[src/rtl/mips_multicycle_control_if.sv]
//==============================================================================
// Module      : mips_multicycle_control_if
// Description : Control <-> datapath bundle for the multi-cycle MIPS core.
//               The master side is the control FSM and the slave side is the
//               datapath or an observer.
// Revision    : 1.0 - initial release
//==============================================================================
`default_nettype none

interface mips_multicycle_control_if;
    // Status flowing from the datapath into control
    logic [5:0] opcode;
    logic       zero;
    logic       mem_ready;

    // Controls flowing from control into the datapath
    logic [3:0] alu_op;
    logic       alu_src_a;
    logic [1:0] alu_src_b;
    logic [1:0] pc_source;
    logic       pc_en;
    logic       i_or_d;
    logic       mem_read;
    logic       mem_write;
    logic       ir_write;
    logic       reg_dst;
    logic       mem_to_reg;
    logic       reg_write;
    logic       instr_done;
    logic       illegal_op;
    logic [3:0] state;

    modport master (
        input  opcode, zero, mem_ready,
        output alu_op, alu_src_a, alu_src_b, pc_source, pc_en, i_or_d,
               mem_read, mem_write, ir_write, reg_dst, mem_to_reg,
               reg_write, instr_done, illegal_op, state
    );

    modport slave (
        output opcode, zero, mem_ready,
        input  alu_op, alu_src_a, alu_src_b, pc_source, pc_en, i_or_d,
               mem_read, mem_write, ir_write, reg_dst, mem_to_reg,
               reg_write, instr_done, illegal_op, state
    );
endinterface

`default_nettype wire

[src/rtl/mips_multicycle_control.sv]
//==============================================================================
// Module      : mips_multicycle_control
// Description : Multi-cycle main control FSM for the MIPS core. It steps each
//               instruction through fetch/decode/execute/memory/writeback,
//               drives the alu_control op code and all datapath enables, and
//               stalls on the memory ready handshake.
// Revision    : 1.0 - initial release
//==============================================================================
`default_nettype none

module mips_multicycle_control #(
    parameter logic [3:0] ALU_ADD   = 4'b0000,
    parameter logic [3:0] ALU_SUB   = 4'b0001,
    parameter logic [3:0] ALU_FUNCT = 4'b0010
) (
    input  wire logic                   clk,
    input  wire logic                   reset,
    mips_multicycle_control_if.master   bus
);

    localparam logic [5:0] OP_RTYPE = 6'b000000;
    localparam logic [5:0] OP_LW    = 6'b100011;
    localparam logic [5:0] OP_SW    = 6'b101011;
    localparam logic [5:0] OP_BEQ   = 6'b000100;
    localparam logic [5:0] OP_J     = 6'b000010;
    localparam logic [5:0] OP_ADDI  = 6'b001000;

    typedef enum logic [3:0] {
        S_FETCH     = 4'd0,
        S_DECODE    = 4'd1,
        S_MEM_ADDR  = 4'd2,
        S_MEM_READ  = 4'd3,
        S_MEM_WB    = 4'd4,
        S_MEM_WRITE = 4'd5,
        S_R_EXEC    = 4'd6,
        S_R_WB      = 4'd7,
        S_BRANCH    = 4'd8,
        S_JUMP      = 4'd9,
        S_I_EXEC    = 4'd10,
        S_I_WB      = 4'd11
    } state_t;

    state_t state_q;
    state_t state_d;

    // State register; reset aborts any instruction in flight and returns to fetch
    always_ff @(posedge clk or posedge reset) begin
        if (reset) begin
            state_q <= S_FETCH;
        end else begin
            state_q <= state_d;
        end
    end

    // Next-state sequencing; unreachable codes fall back to FETCH
    always_comb begin
        state_d = S_FETCH;
        case (state_q)
            S_FETCH:     state_d = bus.mem_ready ? S_DECODE : S_FETCH;
            S_DECODE: begin
                case (bus.opcode)
                    OP_LW, OP_SW: state_d = S_MEM_ADDR;
                    OP_RTYPE:     state_d = S_R_EXEC;
                    OP_BEQ:       state_d = S_BRANCH;
                    OP_J:         state_d = S_JUMP;
                    OP_ADDI:      state_d = S_I_EXEC;
                    default:      state_d = S_FETCH;
                endcase
            end
            // IR holds the opcode stable, so it still selects lw vs sw here
            S_MEM_ADDR:  state_d = (bus.opcode == OP_SW) ? S_MEM_WRITE : S_MEM_READ;
            S_MEM_READ:  state_d = bus.mem_ready ? S_MEM_WB : S_MEM_READ;
            S_MEM_WB:    state_d = S_FETCH;
            S_MEM_WRITE: state_d = bus.mem_ready ? S_FETCH : S_MEM_WRITE;
            S_R_EXEC:    state_d = S_R_WB;
            S_R_WB:      state_d = S_FETCH;
            S_BRANCH:    state_d = S_FETCH;
            S_JUMP:      state_d = S_FETCH;
            S_I_EXEC:    state_d = S_I_WB;
            S_I_WB:      state_d = S_FETCH;
            default:     state_d = S_FETCH;
        endcase
    end

    // Moore output decode; reset forces every strobe and mux select to zero
    // combinationally, so no write can appear while reset is high
    always_comb begin
        bus.alu_op     = ALU_ADD;
        bus.alu_src_a  = 1'b0;
        bus.alu_src_b  = 2'b00;
        bus.pc_source  = 2'b00;
        bus.pc_en      = 1'b0;
        bus.i_or_d     = 1'b0;
        bus.mem_read   = 1'b0;
        bus.mem_write  = 1'b0;
        bus.ir_write   = 1'b0;
        bus.reg_dst    = 1'b0;
        bus.mem_to_reg = 1'b0;
        bus.reg_write  = 1'b0;
        bus.instr_done = 1'b0;
        bus.illegal_op = 1'b0;
        if (!reset) begin
            case (state_q)
                S_FETCH: begin
                    bus.mem_read  = 1'b1;
                    bus.alu_src_b = 2'b01;
                    bus.ir_write  = bus.mem_ready;
                    bus.pc_en     = bus.mem_ready;
                end
                S_DECODE: begin
                    bus.alu_src_b = 2'b11;
                    case (bus.opcode)
                        OP_LW, OP_SW, OP_RTYPE, OP_BEQ, OP_J, OP_ADDI:
                                 bus.illegal_op = 1'b0;
                        default: bus.illegal_op = 1'b1;
                    endcase
                end
                S_MEM_ADDR: begin
                    bus.alu_src_a = 1'b1;
                    bus.alu_src_b = 2'b10;
                end
                S_MEM_READ: begin
                    bus.mem_read = 1'b1;
                    bus.i_or_d   = 1'b1;
                end
                S_MEM_WB: begin
                    bus.reg_write  = 1'b1;
                    bus.mem_to_reg = 1'b1;
                    bus.instr_done = 1'b1;
                end
                S_MEM_WRITE: begin
                    bus.mem_write  = 1'b1;
                    bus.i_or_d     = 1'b1;
                    bus.instr_done = bus.mem_ready;
                end
                S_R_EXEC: begin
                    bus.alu_src_a = 1'b1;
                    bus.alu_op    = ALU_FUNCT;
                end
                S_R_WB: begin
                    bus.reg_write  = 1'b1;
                    bus.reg_dst    = 1'b1;
                    bus.instr_done = 1'b1;
                end
                S_BRANCH: begin
                    bus.alu_src_a  = 1'b1;
                    bus.alu_op     = ALU_SUB;
                    bus.pc_source  = 2'b01;
                    bus.pc_en      = bus.zero;
                    bus.instr_done = 1'b1;
                end
                S_JUMP: begin
                    bus.pc_source  = 2'b10;
                    bus.pc_en      = 1'b1;
                    bus.instr_done = 1'b1;
                end
                S_I_EXEC: begin
                    bus.alu_src_a = 1'b1;
                    bus.alu_src_b = 2'b10;
                end
                S_I_WB: begin
                    bus.reg_write  = 1'b1;
                    bus.instr_done = 1'b1;
                end
                default: begin
                    bus.alu_op = ALU_ADD;
                end
            endcase
        end
    end

    assign bus.state = state_q;

endmodule

`default_nettype wire

[src/flat_wrapper.sv]
// flat-port wrapper written by rule: the top's interface ports become plain ports
module mips_multicycle_control_flat 
#(
    parameter logic [3:0] ALU_ADD   = 4'b0000,
    parameter logic [3:0] ALU_SUB   = 4'b0001,
    parameter logic [3:0] ALU_FUNCT = 4'b0010
)
  (clk, reset, bus_opcode, bus_zero, bus_mem_ready, bus_alu_op, bus_alu_src_a, bus_alu_src_b, bus_pc_source, bus_pc_en, bus_i_or_d, bus_mem_read, bus_mem_write, bus_ir_write, bus_reg_dst, bus_mem_to_reg, bus_reg_write, bus_instr_done, bus_illegal_op, bus_state);
  mips_multicycle_control_if bus_i ();
  input  wire logic clk;
  input  wire logic reset;
  input wire logic [$bits(bus_i.opcode)-1:0] bus_opcode;
  input wire logic [$bits(bus_i.zero)-1:0] bus_zero;
  input wire logic [$bits(bus_i.mem_ready)-1:0] bus_mem_ready;
  output wire logic [$bits(bus_i.alu_op)-1:0] bus_alu_op;
  output wire logic [$bits(bus_i.alu_src_a)-1:0] bus_alu_src_a;
  output wire logic [$bits(bus_i.alu_src_b)-1:0] bus_alu_src_b;
  output wire logic [$bits(bus_i.pc_source)-1:0] bus_pc_source;
  output wire logic [$bits(bus_i.pc_en)-1:0] bus_pc_en;
  output wire logic [$bits(bus_i.i_or_d)-1:0] bus_i_or_d;
  output wire logic [$bits(bus_i.mem_read)-1:0] bus_mem_read;
  output wire logic [$bits(bus_i.mem_write)-1:0] bus_mem_write;
  output wire logic [$bits(bus_i.ir_write)-1:0] bus_ir_write;
  output wire logic [$bits(bus_i.reg_dst)-1:0] bus_reg_dst;
  output wire logic [$bits(bus_i.mem_to_reg)-1:0] bus_mem_to_reg;
  output wire logic [$bits(bus_i.reg_write)-1:0] bus_reg_write;
  output wire logic [$bits(bus_i.instr_done)-1:0] bus_instr_done;
  output wire logic [$bits(bus_i.illegal_op)-1:0] bus_illegal_op;
  output wire logic [$bits(bus_i.state)-1:0] bus_state;
  assign bus_i.opcode = bus_opcode;
  assign bus_i.zero = bus_zero;
  assign bus_i.mem_ready = bus_mem_ready;
  assign bus_alu_op = bus_i.alu_op;
  assign bus_alu_src_a = bus_i.alu_src_a;
  assign bus_alu_src_b = bus_i.alu_src_b;
  assign bus_pc_source = bus_i.pc_source;
  assign bus_pc_en = bus_i.pc_en;
  assign bus_i_or_d = bus_i.i_or_d;
  assign bus_mem_read = bus_i.mem_read;
  assign bus_mem_write = bus_i.mem_write;
  assign bus_ir_write = bus_i.ir_write;
  assign bus_reg_dst = bus_i.reg_dst;
  assign bus_mem_to_reg = bus_i.mem_to_reg;
  assign bus_reg_write = bus_i.reg_write;
  assign bus_instr_done = bus_i.instr_done;
  assign bus_illegal_op = bus_i.illegal_op;
  assign bus_state = bus_i.state;
  mips_multicycle_control #(.ALU_ADD(ALU_ADD), .ALU_SUB(ALU_SUB), .ALU_FUNCT(ALU_FUNCT)) u_core (.clk(clk), .reset(reset), .bus(bus_i));
endmodule
[config.mk]
export PLATFORM = ihp-sg13g2
export DESIGN_NAME = mips_multicycle_control_flat
export DESIGN_NICKNAME = d
export VERILOG_FILES = /design/src/rtl/mips_multicycle_control_if.sv /design/src/rtl/mips_multicycle_control.sv /design/src/flat_wrapper.sv
export SDC_FILE = /design/constraint.sdc
export NUM_CORES = 1
export LEC_CHECK = 0
export ABC_AREA = 1
export BUFFER_PORTS_ARGS = -buffer_cell sg13g2_buf_4
export CAP_MARGIN = 0
export CORE_AREA = 20 20 83 86
export CTS_CLUSTER_DIAMETER = 60
export CTS_CLUSTER_SIZE = 8
export DETAILED_ROUTE_END_ITERATION = 8
export DIE_AREA = 0 0 103 106
export GPL_ROUTABILITY_DRIVEN = 0
export PLACE_DENSITY = 0.45
export SLEW_MARGIN = 20
export SYNTH_ARGS = -nofsm -noshare
export SYNTH_HDL_FRONTEND = slang
export SYNTH_SLANG_ARGS = --single-unit
export TNS_END_PERCENT = 5
[constraint.sdc]
create_clock -name clk -period 2.7 [get_ports clk]
set_clock_uncertainty 0.15 [all_clocks]
set_input_delay 0.27 -clock clk [delete_from_list [all_inputs] [get_ports clk]]
set_output_delay 0.27 -clock clk [all_outputs]
set_load 0.03 [all_outputs]
==> impl_results.md, run 1 <==
* Status: complete, no violations
* Combinational fraction of design power at 61.2%
* Core area at 3770 um2
* Clock share of power at 9.0%
* Worst Max-Slew Pin Slew at 0.183 ns
* # H-tree levels at 1
* Vias per cell at 5.34
* Nets at 147
* Switching Share at 46.0%
* MaxCap Viol Count at 0
* DIE WIDTH at 103 um
* Num Clock Sinks at 4
* R2R Path End: u_core.bus.state[2]$_DFF_PP0_
* Post_cts resized at 0
* Final setup vio count at 0
* Max reg flops at 4
* Final antenna-violating net count at 0
* Cell Chain, Critical Path: nand2_1, nor2_1, a21oi_1, nand2b_1, buf_4
* PwrDens at 273 nW/um2
* Worst Path Buf+Inv at 1
* Hold Crit Class: input port to flop
* Endpoints failing hold at 0
* Clock transition at the registers of the reported paths at 0.03 ns
* Psw at 185 uW
* CTS max path bufs at 2
* Synthesized cell area at 1030 um2
* Mapped Cells at 104
* Die Footprint at 10900 um2
* DR vias at 721
* First-pass GRT wire length at 4840 um
* Total gr overflow at 0
* Final period util at 52.8%
* Initial antenna violation count at 0
* Slowest library cell on the worst path: dfrbpq_1
* Hold_buf cts at 0
* Die Ht at 106 um
* Fraction of layout cells with a size suffix above 1 at 35.6%
* Worst setup SP type: flop
* CP required at 2.28 ns
* RSZ-0062 raised after global routing: false
* Yosys warns at 1
* Crit path kind: flop to output pin
* Synthesized area per cell at 9.94 um2
* Critical path's largest stage delay at 0.25 ns
* Worst R2R Setup Slack at 1.68 ns
* Internal power at 217 uW
* DRT iter0 DRCs at 57
* Total Routed Length at 3090 um
* CTS buffer count at 3
* Critical path peak fanout at 7
* VDD IR-drop max at 2280 uV
* Port Buffers at 30
* Fin worst setup slack at 1.28 ns
* Worst relative slew slack at 92.7%
* Hpwl dp at 2750 um
* Final instance area at 1480 um2
* Core Rows at 16
* R2R Path Start: u_core.bus.state[1]$_DFF_PP0_
* Hold path startpoint: bus_opcode[3]
* ANT cells at 0
* Crit-path leading delay family: simple AND/OR/NAND/NOR gates
* LEAKAGE at 149 nW
* Worst hold path depth at 3
* Vias in the first global route at 732
* Final Critical Period at 1.42 ns
* R2R depth at 6
* Hold Path Sink: u_core.bus.state[2]$_DFF_PP0_
* DR pass1 iterations at 4
* Max Clk Rate at 0.702 GHz
* TritonCTS clock tree: built
* Remaining DRCs at 0
* Post-CTS Setup Inserts at 0
* Main synth FF type: dfrbpq_1
* Yosys cell types at 21
* Total track usage at 4.09%
* Max-fanout violation count at 0
* Tap Count at 0
* Initial Util at 27.4%
* IO Count at 33
* Synth-to-Final Area Change at 42.6%
* Dpl cell area at 1450 um2
* Slew Viols, Final at 0
* Worst setup EP type: output pin
* Flops & latches, synth at 4
* CTS root buf: buf_2
* Drt wl/cell at 22.9 um
* Pin count of the biggest net entering global routing at 9
* Reg power frac at 29.8%
* Pwr Total at 403 uW
* Worst path arrival time at 1.00 ns
* Seq/Total Area, Yosys at 18.9%
* Worst-Skew Late Latency at 0.14 ns
* Dpl ws at 1.42 ns
* Setup TNS at 0 ns
[power by group through the flow]
stage,registers (mW),clock network (mW),logic [mW]
after CTS,0.120,0.0364,0.251
final,0.120,0.0363,0.246
after global routing,0.122,0.0393,0.270
after floorplan,0.131,0,0.136
after global placement,0.121,0,0.254
after detailed placement,0.121,0,0.250
[how the worst max path moves through the flow]
stage                      to                           from  cells after the start
2_1_floorplan   bus_alu_src_a  u_core.bus.state[3]$_DFF_PP0_                      6
3_3_place_gp    bus_alu_src_a  u_core.bus.state[1]$_DFF_PP0_                      5
3_5_place_dp   bus_illegal_op                          reset                      6
4_1_cts         bus_alu_src_a  u_core.bus.state[1]$_DFF_PP0_                      5
5_1_grt        bus_illegal_op  u_core.bus.state[0]$_DFF_PP0_                      7
6_report        bus_alu_src_a  u_core.bus.state[1]$_DFF_PP0_                      5
[per-layer routing]
layer | wire [um] | vias to the layer above | part of all wire, % | track usage, %
Metal1 | - | 386 | - | -
Metal3 | 1320 | 0 | 43 | 5.83
Metal5 | 0 | - | 0 | 0
Metal4 | 0 | 0 | 0 | 0
Metal2 | 1760 | 335 | 57 | 11.4
[cells in the final DEF, fill, tap and decap left out, drive strengths merged, types with 3 or more instances in the layout]
cell type   n
inv        12
buf        34
nand3      10
nand2      22
nor2       31
o21ai       3
nor3        3
dfrbpq      4
a21oi       6
[per-stage QoR]
stage	hold WS (ns)	utilization [%]	cells
finish	0.203	39.1	135
CTS	0.213	39.1	135
detailed placement	0.309	38.4	132
global route	0.216	39.1	135
floorplan	0.251	-	105
global placement	0.317	38.4	132
[worst register-to-register path, delay by kind of cell (launching register included)]
| family | cells | stage delay [ns] |
|---|---|---|
| AND/OR/NAND/NOR | 5 | 0.39 |
| flip-flops | 1 | 0.25 |
| buffers and inverters | 1 | 0.11 |
[Yosys cell counts (2+ instances only)]
cell type | number | area, um2
nor3_1 | 3 | 27.2
nand2_1 | 19 | 138
nor2_2 | 8 | 87.1
nor2b_1 | 2 | 18.1
inv_4 | 3 | 32.7
nand2_2 | 3 | 32.7
a21oi_1 | 6 | 54.4
inv_1 | 8 | 43.5
dfrbpq_1 | 4 | 196
buf_1 | 3 | 21.8
o21ai_1 | 3 | 27.2
nor2_1 | 23 | 167
nand3_1 | 10 | 90.7
nand2b_1 | 2 | 18.1
[cell type report]
| class | count | area [um2] |
|---|---|---|
| Tie cell | 2 | 14.5 |
| Clock buffer | 3 | 27.2 |
| Multi-Input combinational cell | 83 | 711 |
| Inverter | 12 | 83.5 |
| Fill cell | 278 | 2300 |
| Sequential cell | 4 | 196 |
| Timing Repair Buffer | 31 | 443 |
[logic make-up after synthesis]
family,share of synthesized area (%)
other,0.702
xor gates and xnor gates,1.40
DFF,18.9
buffers and inverters,11.6
AOI/OAI and AO/OA,9.12
and+or+nand+nor,58.2
Note: power is estimated with default switching activity, not from simulation.
==> run 2, diff against run 1 <==
==> constraint.sdc (replaced) <==
create_clock -name clk -period 1.4 [get_ports clk]
set_clock_uncertainty 0.15 [all_clocks]
set_input_delay 0.14 -clock clk [delete_from_list [all_inputs] [get_ports clk]]
set_output_delay 0.14 -clock clk [all_outputs]
set_load 0.03 [all_outputs]
==> run 2 against run 1 <==
Clock power rose by 89%. Sequential share of layout area fell by 0.065 points. Wire length rose by 3.8%. Final cell count rose by 0.74%. Sequential cell count did not move. Sequential power rose by 95%. First-iteration DRC count fell by 56%. Die area did not move. Critical path depth did not move. Largest cell class unchanged.
==> impl_results.md, run 2 (synthesized netlist as in run 1, its figures left out) <==
* Status: complete, no violations
* Hpwl dp at 2860 um
* CTS root buf: buf_2
* Slew Viols, Final at 0
* DIE WIDTH at 103 um
* Die Ht at 106 um
* Post-CTS Setup Inserts at 0
* CP required at 1.11 ns
* Final Critical Period at 1.31 ns
* TritonCTS clock tree: built
* DRT iter0 DRCs at 25
* Worst-Skew Late Latency at 0.13 ns
* Final period util at 93.7%
* Vias per cell at 5.17
* Hold_buf cts at 0
* Post_cts resized at 0
* Fillers at 261
* Total gr overflow at 0
* Fraction of layout cells with a size suffix above 1 at 35.3%
* Cell Chain, Critical Path: nand2_1, nor2_1, a21oi_1, nand2b_1, buf_4
* Initial Util at 27.4%
* Initial antenna violation count at 0
* Critical path peak fanout at 7
* Commonest non-fill, non-tap cell in the layout: buf_4
* Clock transition at the registers of the reported paths at 0.03 ns
* Layout Utilization at 39.3%
* Fin cells at 136
* CTS max path bufs at 2
* Final setup vio count at 0
* PwrDens at 529 nW/um2
* # H-tree levels at 1
* ANT cells at 0
* Pin count of the biggest net entering global routing at 9
* Num Clock Sinks at 4
* Worst setup EP type: output pin
* Total track usage at 4.20%
* CTS buffer count at 3
* IO Count at 33
* MaxCap Viol Count at 0
* Max reg flops at 4
* Nets at 148
* Port Buffers at 30
* Worst Path Buf+Inv at 1
* Tap Count at 0
* RSZ-0062 raised after global routing: false
* Dpl cell area at 1460 um2
* Final antenna-violating net count at 0
* Vias in the first global route at 718
* Worst R2R Setup Slack at 0.38 ns
* Crit-path leading delay family: simple AND/OR/NAND/NOR gates
* DR vias at 703
* Worst setup SP type: flop
* Die Footprint at 10900 um2
* Cells after DPL at 133
* Endpoints failing hold at 0
* Core area at 3770 um2
* Critical path's largest stage delay at 0.26 ns
* Drt wl/cell at 23.6 um
* LEAKAGE at 151 nW
* Worst relative slew slack at 92.5%
* Hold Crit Class: input port to flop
* Worst Max-Slew Pin Slew at 0.188 ns
* Core Rows at 16
* VDD IR-drop max at 3180 uV
* Most frequent cells in the layout: buf_4, nor2_1, nand2_1, nand3_1
* Max Clk Rate at 0.763 GHz
* Crit path kind: flop to output pin
* Slowest library cell on the worst path: dfrbpq_1
* Total Routed Length at 3200 um
* Final instance area at 1480 um2
* DR pass1 iterations at 4
* Max-fanout violation count at 0
* Synth-to-Final Area Change at 43.3%
* Pwr Total at 784 uW
* Remaining DRCs at 0
* Setup TNS at 0 ns
* First-pass GRT wire length at 4830 um
* Worst path arrival time at 1.02 ns
## run 2: changes by cell type in the layout (fill, tap and decap cells not counted)
cell   change
buf_1      +1
## run 2: worst register-to-register path, stage by stage (launching register included)
cell and delay [ns]:
dfrbpq_1 0.26, nand2_1 0.22, nor2_2 0.12, nand3_1 0.11
nand3_1 0.05
## run 2: per-layer routing
metal	up-vias	wire length (um)	global-route usage (%)
Metal1	389	-	-
Metal2	310	1800	10.9
Metal3	4	1390	6.58
Metal4	0	11	0
Metal5	-	0	0
## run 2: area by class of cell
cell class	count	area [um2]	area share (%)
clock buffer	3	27.2	1.84
tie	2	14.5	0.979
inverter	12	83.5	5.63
sequential	4	196	13.2
timing repair buffer	32	450	30.4
multi-input combinational	83	711	48.0
## run 2: per-stage QoR
stage,hold slack (ns),setup WS (ns)
2_1_floorplan,0.121,0.144
3_3_place_gp,0.230,0.203
5_1_grt,0.0948,0.00386
3_5_place_dp,0.224,0.232
6_report,0.0755,0.0887
4_1_cts,0.0776,0.0748
## run 2: where the power goes
| part | switching [mW] | total [mW] | internal [mW] |
|---|---|---|---|
| Sequential | 0.0368 | 0.234 | 0.197 |
| Clock | 0.0267 | 0.0685 | 0.0417 |
| Combinational | 0.299 | 0.481 | 0.182 |
| Total | 0.363 | 0.784 | 0.421 |
## run 2: worst paths after layout
path / end / depth (start not counted) / from
max: bus_alu_src_a / 5 / u_core.bus.state[1]$_DFF_PP0_
min: u_core.bus.state[2]$_DFF_PP0_ / 3 / bus_opcode[3]
max reg2reg: u_core.bus.state[2]$_DFF_PP0_ / 4 / u_core.bus.state[1]$_DFF_PP0_
min reg2reg: u_core.bus.state[3]$_DFF_PP0_ / 4 / u_core.bus.state[3]$_DFF_PP0_
max in group asynchronous: u_core.bus.state[0]$_DFF_PP0_ / 2 / reset
min in group asynchronous: u_core.bus.state[2]$_DFF_PP0_ / 2 / reset
==> run 3, diff against run 2 <==
--- a/config.mk
+++ b/config.mk
@@ -14,7 +14,7 @@
 export DETAILED_ROUTE_END_ITERATION = 8
 export DIE_AREA = 0 0 103 106
 export GPL_ROUTABILITY_DRIVEN = 0
-export PLACE_DENSITY = 0.45
+export PLACE_DENSITY = 0.53
 export SLEW_MARGIN = 20
 export SYNTH_ARGS = -nofsm -noshare
 export SYNTH_HDL_FRONTEND = slang
==> run 3 against run 2 <==
Via count fell by 0.57%. Power down 2.2%. Clock power fell by 2%. Combinational power down 2%. Wire length down 14%. Die area stayed put. Critical path type unchanged.
==> impl_results.md, run 3 (synthesized netlist as in run 1, its figures left out) <==
* Cell Chain, Critical Path: inv_4, nor2_2, nor2_1, nor2_1, inv_1, a21oi_1, buf_4
* Switching Share at 45.3%
* Total Routed Length at 2760 um
* Final period util at 90.7%
* Combinational fraction of design power at 61.3%
* Hold Crit Class: input port to flop
* Nets at 147
* MaxCap Viol Count at 0
* Vias per cell at 5.18
* Die Footprint at 10900 um2
* Hold_buf cts at 0
* Final antenna-violating net count at 0
* Endpoints failing hold at 0
* Final setup vio count at 0
* Clock share of power at 8.8%
* R2R Path End: u_core.bus.state[0]$_DFF_PP0_
* IO Count at 33
* Port Buffers at 30
* R2R depth at 6
* Post-CTS Setup Inserts at 0
* Most frequent cells in the layout: buf_4, nor2_1, nand2_1, nand3_1
* Tap Count at 0
* RSZ-0062 raised after global routing: false
* Commonest non-fill, non-tap cell in the layout: buf_4
* Die Ht at 106 um
* Pin count of the biggest net entering global routing at 9
* Worst setup EP type: output pin
* Critical path's largest stage delay at 0.27 ns
* Metal4 wire length at 27 um
* Crit path kind: flop to output pin
* Max Clk Rate at 0.787 GHz
* Status: complete, no violations
* Synth-to-Final Area Change at 42.6%
* Total gr overflow at 0
* Hold path startpoint: bus_opcode[3]
* CP most frequent cell: nor2_1
* Worst Max-Slew Pin Slew at 0.201 ns
* CP required at 1.11 ns
* Worst path arrival time at 0.98 ns
* VDD IR-drop max at 2250 uV
* Remaining DRCs at 0
* Internal power at 419 uW
* Reg power frac at 30.0%
* Post_cts resized at 0
* Core Rows at 16
* Max reg flops at 4
* # H-tree levels at 1
* Clock transition at the registers of the reported paths at 0.03 ns
* ANT cells at 0
* Fin cells at 135
* Max-fanout violation count at 0
* Worst hold path depth at 3
* Routed length on Metal2 at 1430 um
* Num Clock Sinks at 4
* Psw at 347 uW
* Final Critical Period at 1.27 ns
* Metal3 Wirelength at 1290 um
* Worst-Skew Late Latency at 0.13 ns
* PwrDens at 520 nW/um2
* Hpwl dp at 2450 um
* Core area at 3770 um2
* Critical path peak fanout at 6
* R2R Path Start: u_core.bus.state[1]$_DFF_PP0_
* First-pass GRT wire length at 4330 um
* Cells after DPL at 132
* DIE WIDTH at 103 um
* Worst setup SP type: flop
* Fin worst setup slack at 0.130 ns
* Drt wl/cell at 20.4 um
* Worst R2R Setup Slack at 0.40 ns
* Vias in the first global route at 715
* Worst relative slew slack at 92.0%
* TritonCTS clock tree: built
* Initial Util at 27.4%
* Setup TNS at 0 ns
* CTS root buf: buf_2
* CTS buffer count at 3
* Hold slack at 0.0778 ns
* Crit-path leading delay family: flip-flops
* Dpl ws at 0.279 ns
* Worst Path Buf+Inv at 3
* Fraction of layout cells with a size suffix above 1 at 35.6%
* LEAKAGE at 150 nW
* DRT iter0 DRCs at 41
* Hold Path Sink: u_core.bus.state[2]$_DFF_PP0_
* DR pass1 iterations at 4
* Initial antenna violation count at 0
* Total track usage at 3.54%
* Slew Viols, Final at 0
* Slowest library cell on the worst path: dfrbpq_1
* DR vias at 699
* CTS max path bufs at 2
## run 3: layer usage
layer   vias to the layer above  global-route usage [%]  share of wire, %
Metal1                      387                       -                 -
Metal2                      306                    9.33                52
Metal3                        6                    5.43                47
Metal4                        0                       0              0.98
Metal5                        -                       0                 0
## run 3: cell type report
cell class / instances / area (um2)
Inverter: 12 / 83.5
Multi-Input combinational cell: 83 / 711
Fill cell: 268 / 2300
Clock buffer: 3 / 27.2
Sequential cell: 4 / 196
Tie cell: 2 / 14.5
Timing Repair Buffer: 31 / 443
## run 3: worst min-delay path, stage by stage
cell	delay [ns]
buf_4	0.06
nand3_1	0.04
nand3_1	0.07
## run 3: through the flow
step	total power, mW	area (um2)	util (%)
2_1_floorplan	0.516	1040	-
3_3_place_gp	0.712	1450	38.4
3_5_place_dp	0.708	1450	38.4
4_1_cts	0.777	1480	39.1
5_1_grt	0.819	1480	39.1
6_report	0.766	1480	39.1
## run 3: power groups by stage
stage          sequential [mW]  clock [mW]  combinational, mW
2_1_floorplan            0.253           0              0.262
3_3_place_gp             0.232           0              0.481
3_5_place_dp             0.232           0              0.476
4_1_cts                  0.231      0.0682              0.478
5_1_grt                  0.235      0.0742              0.510
6_report                 0.230      0.0672              0.469
## run 3: how the worst max path moves through the flow
stage | start | end | slack [ns] | depth (start not counted)
after floorplan | u_core.bus.state[3]$_DFF_PP0_ | bus_alu_src_a | 0.14 | 6
after global placement | u_core.bus.state[1]$_DFF_PP0_ | bus_alu_src_a | 0.25 | 5
after detailed placement | u_core.bus.state[0]$_DFF_PP0_ | bus_illegal_op | 0.28 | 7
after CTS | u_core.bus.state[2]$_DFF_PP0_ | bus_instr_done | 0.13 | 7
after global routing | u_core.bus.state[1]$_DFF_PP0_ | bus_alu_src_a | 0.04 | 6
final | u_core.bus.state[2]$_DFF_PP0_ | bus_instr_done | 0.13 | 7
